<file path="config.mk">
export PLATFORM = ihp-sg13g2
export DESIGN_NAME = alu
export DESIGN_NICKNAME = d
export VERILOG_FILES = /design/src/rtl/alu_pkg.sv /design/src/rtl/alu_shifter.sv /design/src/rtl/alu.sv
export SDC_FILE = /design/constraint.sdc
export NUM_CORES = 1
export LEC_CHECK = 0
export ABC_CLOCK_PERIOD_IN_PS = 3280
export BUFFER_PORTS_ARGS = -buffer_cell sg13g2_buf_2
export CAP_MARGIN = 40
export CORE_UTILIZATION = 28
export DETAILED_ROUTE_END_ITERATION = 12
export RECOVER_POWER = 50
export SLEW_MARGIN = 40
export SYNTH_ARGS = -nofsm -noshare
export SYNTH_HDL_FRONTEND = slang
export SYNTH_SLANG_ARGS = --single-unit
</file>
<file path="constraint.sdc">
create_clock -name clk -period 3.28 [get_ports clk]
set_clock_uncertainty 0.1 [all_clocks]
set_input_delay 0.656 -clock clk [delete_from_list [all_inputs] [get_ports clk]]
set_output_delay 0.656 -clock clk [all_outputs]
set_load 0.03 [all_outputs]
</file>
<file path="src/rtl/alu_pkg.sv">
// alu_pkg: shared definitions for the stack-processor ALU.
//   alu_op_e    - 4-bit opcode encoding (ALU_ADD..ALU_EQ, ALU_RSVD), also
//                 intended for use by the control unit.
//   shift_mode_e - shift kind selector for alu_shifter.
package alu_pkg;

   typedef enum logic [3:0] {
      ALU_ADD   = 4'd0,
      ALU_SUB   = 4'd1,
      ALU_AND   = 4'd2,
      ALU_OR    = 4'd3,
      ALU_XOR   = 4'd4,
      ALU_NOR   = 4'd5,
      ALU_SLL   = 4'd6,
      ALU_SRL   = 4'd7,
      ALU_SRA   = 4'd8,
      ALU_SLT   = 4'd9,
      ALU_SLTU  = 4'd10,
      ALU_PASSA = 4'd11,
      ALU_PASSB = 4'd12,
      ALU_NOT   = 4'd13,
      ALU_EQ    = 4'd14,
      ALU_RSVD  = 4'd15
   } alu_op_e;

   typedef enum logic [1:0] {
      SH_LL = 2'd0,
      SH_RL = 2'd1,
      SH_RA = 2'd2
   } shift_mode_e;

endpackage

</file>
<file path="src/rtl/alu_shifter.sv">
// alu_shifter: combinational 16-bit shifter (SLL / SRL / SRA).
// Ports:
//   data    in   16  value to shift
//   amount  in   4   shift distance 0..15 (0 returns data unchanged)
//   mode    in   2   shift kind (shift_mode_e)
//   result  out  16  shifted value
module alu_shifter
   import alu_pkg::*;
(
   input  logic [15:0] data,
   input  logic [3:0]  amount,
   input  shift_mode_e mode,
   output logic [15:0] result
);

   always_comb begin
      result = data << amount;
      case (mode)
         SH_LL:   result = data << amount;
         SH_RL:   result = data >> amount;
         SH_RA:   result = $unsigned($signed(data) >>> amount);
         default: result = data;
      endcase
   end

endmodule

</file>
<file path="src/rtl/alu.sv">
// alu: 16-bit integer ALU for the stack processor datapath.
// Result, zero flag and signed-overflow flag are registered (1-cycle latency,
// a new operation every cycle, no handshake).
// Ports:
//   clk       in   1      system clock, rising edge
//   rst       in   1      synchronous active-high reset (r=0, zero=1, overflow=0)
//   a         in   WIDTH  operand A (minuend / left operand for SUB, SLT)
//   b         in   WIDTH  operand B (b[3:0] is the shift amount)
//   op        in   4      operation select (alu_op_e)
//   r         out  WIDTH  registered result
//   zero      out  1      registered, 1 iff r == 0
//   overflow  out  1      registered signed overflow (ADD/SUB only)
module alu
   import alu_pkg::*;
#(
   parameter int unsigned WIDTH = 16
)(
   input  logic             clk,
   input  logic             rst,
   input  logic [WIDTH-1:0] a,
   input  logic [WIDTH-1:0] b,
   input  logic [3:0]       op,
   output logic [WIDTH-1:0] r,
   output logic             zero,
   output logic             overflow
);

   logic [WIDTH-1:0] sum;
   logic [WIDTH-1:0] diff;
   logic [WIDTH-1:0] shifted;
   logic [WIDTH-1:0] f;
   logic             f_ovf;
   shift_mode_e      sh_mode;

   assign sum  = a + b;
   assign diff = a - b;

   always_comb begin
      sh_mode = SH_RL;
      if (alu_op_e'(op) == ALU_SLL)
         sh_mode = SH_LL;
      else if (alu_op_e'(op) == ALU_SRA)
         sh_mode = SH_RA;
   end

   alu_shifter u_shifter (
      .data   (a),
      .amount (b[3:0]),
      .mode   (sh_mode),
      .result (shifted)
   );

   always_comb begin
      f     = '0;
      f_ovf = 1'b0;
      case (alu_op_e'(op))
         ALU_ADD: begin
            f     = sum;
            f_ovf = (a[WIDTH-1] == b[WIDTH-1]) && (sum[WIDTH-1] != a[WIDTH-1]);
         end
         ALU_SUB: begin
            f     = diff;
            f_ovf = (a[WIDTH-1] != b[WIDTH-1]) && (diff[WIDTH-1] != a[WIDTH-1]);
         end
         ALU_AND:   f = a & b;
         ALU_OR:    f = a | b;
         ALU_XOR:   f = a ^ b;
         ALU_NOR:   f = ~(a | b);
         ALU_SLL,
         ALU_SRL,
         ALU_SRA:   f = shifted;
         // True signed compare, not the sign of a-b, so overflow cannot corrupt it.
         ALU_SLT:   f = {{(WIDTH-1){1'b0}}, ($signed(a) < $signed(b))};
         ALU_SLTU:  f = {{(WIDTH-1){1'b0}}, (a < b)};
         ALU_PASSA: f = a;
         ALU_PASSB: f = b;
         ALU_NOT:   f = ~a;
         ALU_EQ:    f = {{(WIDTH-1){1'b0}}, (a == b)};
         default:   f = '0;
      endcase
   end

   always_ff @(posedge clk) begin
      if (rst) begin
         r        <= '0;
         zero     <= 1'b1;
         overflow <= 1'b0;
      end else begin
         r        <= f;
         zero     <= (f == '0);
         overflow <= f_ovf;
      end
   end

endmodule

</file>
Yosys cells after proc, flatten, opt, wreduce, memory -nomap -nowiden:

Index checks and enable logic that the tools add are counted.

* $add $sub $neg: 2
* muxes and demuxes: 5
* shift operators: 3
* $lt $le $gt $ge: 2
* bitwise gates (word level): 5
* eq/ne operators: 21
* reduce and logical (&&, ||, !) cells: 6

Operator list (count)
* $pmux 16 s13: 1
* $pmux 16 s3: 1
* $lt 16x16->1: 2
* $not 16->16: 2
* $eq 4x4->1 const B: 7
* $add 16x16->16: 1
* $and 16x16->16: 1
* $eq 16x16->1: 1
* $eq 4x3->1 const B: 4
* $logic_not 16->1: 1
* $or 16x16->16: 1
* $shl 16x4->16: 1
* $shr 16x4->16: 1
* $sshr 16x4->16: 1
* $sub 16x16->16: 1
* $xor 16x16->16: 1
* $eq 4x2->1 const B: 2
* $eq 4x1->1 const B: 1
* $logic_not 4->1: 1
* $mux 2: 2
* $ne 1x1->1: 3
* $reduce_or 3->1: 1
* $eq 2x1->1 const B: 1
* $eq 2x2->1 const B: 1
* 4 further kinds: 5

* bits of input ports: 38
* logic and storage cells: 47
* output and inout bits: 18
* register bits after elaboration: 18

Depth between registers and ports, before layout:

Gate-level depths: netlist (run 1).

* depth in word-level cells: 7
* mapped depth: 16
* depth with buffers taken out: 12

Modules after synthesis:

A second synthesis (run 1) with hierarchy kept.

* cells, all modules: 913
* area, all modules: 10579.7 µm²

Modules (own cells, without submodules)
* alu: sequential area each 881.8 µm², cells each 685, times used 1, area an instance 7650.2 µm²
* alu_shifter: sequential area each 0.0 µm², cells each 228, times used 1, area an instance 2929.5 µm²

Least setup slack after synthesis (run 1):

Ideal clock, no wire load.

* path type: input to register
* start point: input b[0]
* end point: register zero
* cell stages on the path: 13
* library setup time: 0.117 ns
* arrival: 2.439 ns
* slack: 0.624 ns
* cell sequence: buf_8 > buf_4 > buf_2 > mux4_1 > and2_1 > mux4_1 > a221oi_1 > and4_1 > nand4_1 > nor4_1 > nand4_1 > nor4_1 > a21o_1

* cells in the longest elaborated chain, start to end: 4
* elaborated cells between the ends (all ways): 15
* those cells by class: 2 x add/sub; 2 x order compare; 1 x eq/ne; 3 x shift; 2 x mux; 4 x bitwise; 1 x reduce/logical

RTL lines
* start: declaration: line alu.sv:21 `input logic [WIDTH-1:0] b,`
* branches (longest 2 deep; another with $sub 16x16->16)
* $pmux 16 s13 *: line alu.sv:56 `case (alu_op_e'(op))`
* $logic_not 16->1 *: line alu.sv:90 `zero <= (f == '0);`
* end signal: assignment: line alu.sv:90
* end: declaration: line alu.sv:24 `output logic zero,`

Every way passes the cells marked *.
A chain may end at the register's enable or synchronous reset.

Final worst setup path (run 1):

* start point: input op[1]
* end point: register zero

* cells in the longest elaborated chain, start to end: 7
* elaborated cells between the ends (all ways): 24
* those cells by class: 16 x eq/ne; 4 x mux; 4 x reduce/logical

RTL lines
* start: declaration: line alu.sv:22 `input logic [3:0] op,`
* $eq 4x4->1: line alu.sv:42, alu.sv:56
* $mux 2: line alu.sv:42 `else if (alu_op_e'(op) == ALU_SRA)`
* $mux 2: line alu.sv:40 `if (alu_op_e'(op) == ALU_SLL)`
* $eq 2x2->1, or another cell as far along: line alu_shifter.sv:18 `case (mode)`
* $pmux 16 s3: line alu_shifter.sv:18
* $pmux 16 s13 *: line alu.sv:56
* $logic_not 16->1 *: line alu.sv:90

Every way passes the cells marked *; elsewhere a longest branch is shown, timed or not.

==> results.ini, run 1 <==
[clock_tree]
cts_sinks=18
cts-buffers-inserted=5
cts.path.max_buffers=2
ctsHtreeMaxLevel=2
cts.hold.buffers_added=0
clk_pin_slew_ns=0.02
clock_tree_from_tritoncts=done
clockRootBuffer=sg13g2_buf_8

[drt]
routed_wire_length_per_instance_um=30.2
metal4RoutedLength_um=2320
routed_via_density=7.17
via_count=7244
dr_wl_metal3_um=14600
metal2Wirelength_um=13600
antenna_left=0
drt_iter0_drc=611
total_routed_length_um=30600
firstDrtPassIters=4
drc_viols=0

[yosys]
most_repeated_cell_in_the_gate_level_netlist_after_synthesis=sg13g2_o21ai_1
netlist-cell-type-count=38
muxShareOfSynthArea_pct=15.6
post-synth-top-area-cell=sg13g2_mux2_1
dominantRegCellSynth=sg13g2_dfrbpq_1
ys_top_cells_by_area=sg13g2_mux2_1, sg13g2_o21ai_1, sg13g2_dfrbpq_1
yosys.area_share.simple_pct=34.6
synth_largest_type_area_fraction_pct=11.1
dominant_combinational_cell_family_by_area_after_synthesis=simple AND/OR/NAND/NOR gates
syn_area_um2=10300
complex_gate_fraction_of_the_synthesized_area_pct=26.2
netlist_instances=915
synthXorXnorAreaFrac_pct=3.39
ys_top_cells_by_count=sg13g2_o21ai_1, sg13g2_nor2_1, sg13g2_a21oi_1
seq_cells_post_synth=18
yosysWarningCount=1
share_of_the_yosys_chip_area_belonging_to_registers_pct=8.58
syn-mean-instance-area_um2=11.2

[place]
placedCellCount=1003
placed_cell_area_um2=10800
place_congestion=0.549
place_hpwl_um=25700
io_buffer_count=55

[global_routing]
number_of_antenna_violations_at_the_first_check_in_global_routing=0
grt.overflow.total=0
vias_in_the_first_global_route=6965
grt_first_pass_wirelength_um=46700
gr_usage_total_pct=7.74
largest_net_degree_at_the_start_of_global_routing=9

[worst_setup_path]
cp_data_arrival_time_ns=3.05
critPathRequiredTime_ns=3.20
critPathBufInv=2
worst_setup_path_end_kind=flip-flop
ordered_cell_list_for_the_critical_path=buf_2 -> nor2b_1 -> nand2_2 -> buf_1 -> a21oi_1 -> a21oi_1 -> mux4_1 -> a221oi_1 -> and4_1 -> nand4_1 -> nor4_2 -> nand4_1 -> nor4_1 -> a21o_1
worst-path-max-fanout=7
start_kind=input pin
timing.critical_path.slowest_stage_cell=sg13g2_a221oi_1
critPathMaxStageDelay_ns=0.31
critical_path_class=in -> reg
timing.critical_path.max_delay_family=simple AND/OR/NAND/NOR gates

[worst_hold_path]
hold_critical_path_depth=2
hold_class=in -> reg
hold-path-endpoint=r[7]
min-delay-start=rst

[final_layout]
multiInputGateArea_um2=8220
antennaDiodeCount=0
finalNonFillerCells=1011
layout-drive-gt1-share_pct=6.53
layout.nets=1049
layout.area.seq_um2=882
finalInstanceArea_um2=11000
fillerInstances=2569
area_growth_pct=6.69

[timing]
finalSetupTns_ns=0
rsz_0062_raised_after_global_routing=false
final_period_minus_worst_setup_slack_ns=3.13
max_freq_ghz=0.319
setup-violations-final=0
timing.slew.headroom_pct=79.2
pins_over_their_fanout_limit=0
post_route_clock_period_utilization_pct=95.4
maxSlewViolCount=0
hold_violations=0
timing_worst_slew_pin_value_ns=0.522

[die]
design.core.area_um2=36100
die_w_um=227
floorplan.die_area_um2=51400
starting_density_pct=28.5
floorplan.io_pins=56
die_height_um=227
n_tap_cell=0
placementRows=50

[run]
drv.max_cap_violation_count=0

[power_and_ir_drop]
cellPowerDensity_nw_per_um2=98.5
p_leak_nw=1590
peakVddDrop_uv=1760

[run_status]
run_status=completed

-- what timing repair did --
action / CTS / global route
setup buffers: 0 / 1
resized for setup: 0 / 4
endpoints found under the setup margin: 0 / 1
-- metal layers --
layer   vias up  GRT usage, %  share of wire, %
Metal1     3475             -                 -
Metal2     3406          18.3                45
Metal3      361          12.9                48
Metal4        2         0.376               7.6
Metal5        -             0             0.075
-- sequential cells by signal (all words and copies together), names as in the netlist --
name,cells
zero,1
overflow,1
r,16
-- cells by family (layout without fill, tap and decap cells) --
| logic type | after synthesis | in the layout |
|---|---|---|
| other | 1 | 18 |
| DFF | 18 | 18 |
| buffers and inverters | 145 | 224 |
| muxes | 75 | 75 |
| and+or+nand+nor | 391 | 391 |
| xor gates and xnor gates | 24 | 24 |
| AOI/OAI and AO/OA | 261 | 261 |
-- metrics by stage --
stage               utilization, %  power (mW)  worst slack, ns  hold slack [ns]
finish                        30.4        1.08            0.149            0.578
global placement              30.0       0.892          -0.0473            0.720
global route                  30.4        1.15          0.00914            0.582
floorplan                        -       0.752            0.624            0.747
detailed placement            30.0       0.898          -0.0505            0.724
CTS                           30.4        1.08           0.0884            0.574
-- how the worst max path moves through the flow --
stage          startpoint    to  slack, ns  depth (start not counted)
2_1_floorplan        b[0]  zero       0.62                         13
3_3_place_gp        op[1]  zero      -0.05                         14
3_5_place_dp        op[1]  zero      -0.05                         14
4_1_cts             op[1]  zero       0.09                         14
5_1_grt              b[0]  zero      0.009                         16
6_report            op[1]  zero       0.15                         14
-- final cells by class --
type / count / share of cell area (%)
clock buffers: 5 / 1.07
clock inverters: 2 / 0.0992
inverters: 33 / 1.65
multi-input cells: 751 / 74.9
flip-flops and latches: 18 / 8.04
tie cells: 18 / 1.19
repair buffers: 184 / 13.1
-- where the power goes --
group / switching [mW] / internal [mW]
Clock: 0.0591 / 0.114
Sequential: 0.00241 / 0.319
Combinational: 0.356 / 0.229
Total: 0.417 / 0.662
-- cell usage in the layout (no fill, tap or decap), types with 6 or more instances in the layout --
| cell type | count |
|---|---|
| sg13g2_nor2b_1 | 28 |
| sg13g2_dfrbpq_1 | 18 |
| sg13g2_a21o_1 | 19 |
| sg13g2_inv_1 | 34 |
| sg13g2_xnor2_1 | 12 |
| sg13g2_o21ai_1 | 98 |
| sg13g2_and3_1 | 13 |
| sg13g2_and4_1 | 9 |
| sg13g2_mux2_1 | 63 |
| sg13g2_nor3_1 | 37 |
| sg13g2_buf_2 | 46 |
| sg13g2_nor4_1 | 13 |
| sg13g2_and2_1 | 26 |
| sg13g2_nand3b_1 | 6 |
| sg13g2_nor2_1 | 91 |
| sg13g2_or3_1 | 12 |
| sg13g2_nand3_1 | 31 |
| sg13g2_nand2b_1 | 25 |
| sg13g2_xor2_1 | 12 |
| sg13g2_a22oi_1 | 22 |
| sg13g2_nand4_1 | 16 |
| sg13g2_tiehi | 18 |
| sg13g2_a221oi_1 | 39 |
| sg13g2_a21oi_1 | 82 |
| sg13g2_nand2_1 | 64 |
| sg13g2_or2_1 | 8 |
| sg13g2_mux4_1 | 12 |
| sg13g2_buf_1 | 136 |
Power figures use the tool's default switching activity.
==> run 2: changes to the inputs <==
Settings changed: CORE_ASPECT_RATIO set to 0.9.
==> run 2 against run 1 <==
  * Via count increased by 1.0%
  * Global-route usage increased by 0.37 points
  * Power increased by 3.0%
  * Non-clock buffer count increased by 44
  * Clock power about the same
  * Maximum frequency increased by 0.79%
  * Critical path depth unchanged
  * Critical endpoint unchanged
  * Largest power group unchanged
  * Highest routed layer unchanged
==> results.ini, run 2 (same netlist as run 1, synthesis figures left out) <==
[final_layout]
antennaDiodeCount=0
layout-drive-gt1-share_pct=7.87
layout.nets=1093
multiInputGateArea_um2=8210
mostFrequentLayoutCells=sg13g2_buf_1, sg13g2_o21ai_1, sg13g2_nor2_1
layout.area.seq_um2=882
registers.top_by_ff_count=r
reg_top3=r: 16 flops, overflow: 1 flops, zero: 1 flops
fillerInstances=2520
finalInstanceArea_um2=11400
area_growth_pct=10.6
finalNonFillerCells=1055
largest_reg_flops=16
most_common_library_cell_in_the_layout_ignoring_fill_and_taps=sg13g2_buf_1

[power_and_ir_drop]
netSwitchingFraction_pct=38.9
peakVddDrop_uv=3020
cellPowerDensity_nw_per_um2=97.9
p_seq_share_pct=28.9
p_leak_nw=1550
comb_power_share_pct=55.6
cellInternalPower_mw=0.679
p_clk_share_pct=15.5
p_sw_mw=0.433

[worst_setup_path]
cp_data_arrival_time_ns=3.03
crit_startpoint=b[2]
ordered_cell_list_for_the_critical_path=buf_2 -> buf_1 -> xor2_1 -> nor3_2 -> and3_1 -> o21ai_1 -> a221oi_1 -> nor4_1 -> nor3_1 -> nand4_1 -> nor4_2 -> nand4_1 -> nor4_1 -> a21o_1
timing.critical_path.slowest_stage_cell=sg13g2_a221oi_1
start_kind=input pin
critical_path_class=in -> reg
critPathRequiredTime_ns=3.20
critPathMaxStageDelay_ns=0.28
worst_setup_path_end_kind=flip-flop
timing.critical_path.max_delay_family=simple AND/OR/NAND/NOR gates
worst-path-max-fanout=8
critPathBufInv=2

[clock_tree]
clockRootBuffer=sg13g2_buf_8
clock_tree_from_tritoncts=done
cts-buffers-inserted=5
cts.path.max_buffers=2
clk_pin_slew_ns=0.02
cts_sinks=18
ctsHtreeMaxLevel=2

[place]
placed_cell_area_um2=11200
io_buffer_count=55
place_congestion=0.563
pre_cts_slack_ns=-0.0291
place_hpwl_um=27400
placedCellCount=1039

[timing]
max_freq_ghz=0.322
maxSlewViolCount=0
fin_hold_ws_ns=0.568
timing_worst_slew_pin_value_ns=0.590
rsz_0062_raised_after_global_routing=false
setup_ws_ns=0.174
timing.slew.headroom_pct=76.5
setup-violations-final=0
pins_over_their_fanout_limit=0
final_period_minus_worst_setup_slack_ns=3.11
hold_violations=0
post_route_clock_period_utilization_pct=94.7

[drt]
firstDrtPassIters=6
routed_wire_length_per_instance_um=30.5
via_count=7317
routed_via_density=6.94
antenna_left=0
drc_viols=0
total_routed_length_um=32200
drt_iter0_drc=532

[die]
floorplan.die_area_um2=51400
placementRows=47
die_w_um=237
n_tap_cell=0
starting_density_pct=28.7
design.core.area_um2=35800
floorplan.io_pins=56
die_height_um=217

[global_routing]
vias_in_the_first_global_route=7126
grt.overflow.total=0
gr_usage_total_pct=8.12
number_of_antenna_violations_at_the_first_check_in_global_routing=0
largest_net_degree_at_the_start_of_global_routing=9
grt_first_pass_wirelength_um=49100

[worst_hold_path]
hold_class=in -> reg
min-delay-start=rst

[run]
drv.max_cap_violation_count=0

[run_status]
run_status=completed

## run 2: through the flow
stage               setup TNS, ns  total power, mW  util [%]
floorplan                       0            0.752         -
global placement          -0.0305            0.920      31.2
detailed placement        -0.0291            0.925      31.2
CTS                             0             1.10      31.6
global route                    0             1.18      31.8
finish                          0             1.11      31.8
## run 2: what timing repair did
action,in CTS,in global routing
hold buffers,0,0
setup endpoints to repair,0,1
resized for setup,0,1
setup buffers,0,9
## run 2: final timing paths
path	endpoint	slack, ns	depth (start not counted)
hold / removal	r[13]	0.57	2
setup / recovery	zero	0.17	14
## run 2: power by group through the flow
| stage | clock, mW | sequential (mW) | combinational [mW] |
|---|---|---|---|
| 2_1_floorplan | 0 | 0.341 | 0.411 |
| 3_3_place_gp | 0 | 0.325 | 0.595 |
| 3_5_place_dp | 0 | 0.325 | 0.601 |
| 4_1_cts | 0.177 | 0.322 | 0.602 |
| 5_1_grt | 0.185 | 0.323 | 0.671 |
| 6_report | 0.172 | 0.322 | 0.619 |
## run 2: area by class of cell
type / count / area share, %
multi-input cells: 751 / 72.2
repair buffers: 228 / 16.2
flip-flops and latches: 18 / 7.75
inverters: 33 / 1.59
tie cells: 18 / 1.15
clock buffers: 5 / 1.04
clock inverters: 2 / 0.0957
## run 2: per-layer routing
metal / GRT usage, % / wire, µm
Metal5: 0 / 84
Metal4: 0.0329 / 2090
Metal3: 14.8 / 16200
Metal2: 17.8 / 13800
==> run 3: changes to the inputs <==
Settings changed: PLACE_DENSITY set to 0.49.
==> run 3 against run 2 <==
  * Utilization up 1.5 points
  * Maximum frequency down 2.0%
  * Final area up 4.8%
  * Global-route usage up 0.30 points
  * First-iteration DRC count down 1.1%
  * Sequential share of layout area down 0.36 points
  * Count of clock-buffer cells in the layout unchanged
  * Critical path depth up 2
  * Power up 2.8%
  * Sequential power about the same
==> results.ini, run 3 (same netlist as run 1, synthesis figures left out) <==
[run_status]
run_status=completed

[drt]
drc_viols=0
firstDrtPassIters=5
antenna_left=0
routed_via_density=6.66
routed_wire_length_per_instance_um=30.7
via_count=7342
drt_iter0_drc=526
total_routed_length_um=33800

[final_layout]
reg_top3=r: 16 flops, overflow: 1 flops, zero: 1 flops
registers.top_by_ff_count=r
most_common_library_cell_in_the_layout_ignoring_fill_and_taps=sg13g2_buf_1
finalInstanceArea_um2=11900
layout.nets=1140
largest_reg_flops=16
layout-drive-gt1-share_pct=10.2
mostFrequentLayoutCells=sg13g2_buf_1, sg13g2_o21ai_1, sg13g2_nor2_1
antennaDiodeCount=0
area_growth_pct=16.0
postLayoutCoreUtil_pct=33.3

[power_and_ir_drop]
cellPowerDensity_nw_per_um2=96.0
peakVddDrop_uv=2520
total_power_mw=1.14
p_leak_nw=1530

[timing]
final_period_minus_worst_setup_slack_ns=3.17
post_route_clock_period_utilization_pct=96.6
timing_worst_slew_pin_value_ns=0.401
setup-violations-final=0
max_freq_ghz=0.315
maxSlewViolCount=0
finalSetupTns_ns=0
pins_over_their_fanout_limit=0
hold_violations=0
setup_ws_ns=0.110
timing.slew.headroom_pct=84.0

[place]
pre_cts_slack_ns=-0.380
io_buffer_count=55
place_hpwl_um=28700
place_congestion=0.518
placed_cell_area_um2=11500

[worst_setup_path]
critPathMaxStageDelay_ns=0.28
start_kind=input pin
ordered_cell_list_for_the_critical_path=buf_2 -> buf_2 -> buf_4 -> buf_1 -> and2_1 -> o21ai_1 -> a22oi_1 -> a22oi_1 -> nand4_1 -> nor4_2 -> buf_2 -> nand4_1 -> nor4_2 -> nand4_1 -> nor4_2 -> a21o_1
worst_setup_path_end_kind=flip-flop
worst-path-max-fanout=7
timing.critical_path.slowest_stage_cell=sg13g2_nand4_1
critPathBufInv=5
cp_data_arrival_time_ns=3.09
critical_path_class=in -> reg
critPathRequiredTime_ns=3.20
timing.critical_path.max_delay_family=simple AND/OR/NAND/NOR gates

[run]
drv.max_cap_violation_count=0

[global_routing]
grt.overflow.total=0
grt_first_pass_wirelength_um=50500
number_of_antenna_violations_at_the_first_check_in_global_routing=0
largest_net_degree_at_the_start_of_global_routing=9
gr_usage_total_pct=8.42
vias_in_the_first_global_route=7280

[worst_hold_path]
hold_class=in -> reg

[clock_tree]
ctsHtreeMaxLevel=2
cts.path.max_buffers=2
clockRootBuffer=sg13g2_buf_8
clk_pin_slew_ns=0.02
cts_sinks=18
cts-buffers-inserted=5
clock_tree_from_tritoncts=done

[die]
floorplan.io_pins=56
die_height_um=217
n_tap_cell=0
floorplan.die_area_um2=51400
design.core.area_um2=35800
die_w_um=237
starting_density_pct=28.7
placementRows=47

==> run 3: path summary, 6_finish.rpt <==
| check | startpoint | to | slack (ns) | cells past startpoint |
|---|---|---|---|---|
| hold / removal | rst | r[14] | 0.57 | 2 |
| setup / recovery | b[1] | zero | 0.11 | 16 |
==> run 3: repair_timing <==
action / 4_1_cts / 5_1_grt
gates resized for setup: 1 / 33
setup buffers: 3 / 15
pin swaps: 3 / 17
endpoints found under the setup margin: 1 / 1
hold buffers: 0 / 0
==> run 3: report_power, final <==
group	switching (mW)	internal [mW]
sequential	0.00204	0.319
combinational	0.384	0.267
clock	0.0571	0.114
==> run 3: stage by stage <==
| stage | cells | hold WS [ns] |
|---|---|---|
| after floorplan | 932 | 0.747 |
| after global placement | 1078 | 0.713 |
| after detailed placement | 1078 | 0.716 |
| after CTS | 1088 | 0.566 |
| after global routing | 1102 | 0.575 |
| final | 1102 | 0.571 |
==> run 3: layout make-up <==
cell class              instances  area, µm²
tie cells                      18        131
multi-input cells             751       8280
clock buffers                   5        118
fillers                      2498      23900
repair buffers                275       2320
inverters                      33        183
clock inverters                 2       10.9
flip-flops and latches         18        882
==> run 3: metal layers <==
| metal | vias up | GRT usage (%) | part of all wire (%) | wire, µm |
|---|---|---|---|---|
| Metal2 | 3427 | 18.3 | 44 | 15000 |
| Metal4 | 4 | 0.0577 | 4.6 | 1540 |
| Metal5 | - | 0 | 0.22 | 75 |
| Metal3 | 257 | 15.5 | 51 | 17200 |
| Metal1 | 3654 | - | - | - |
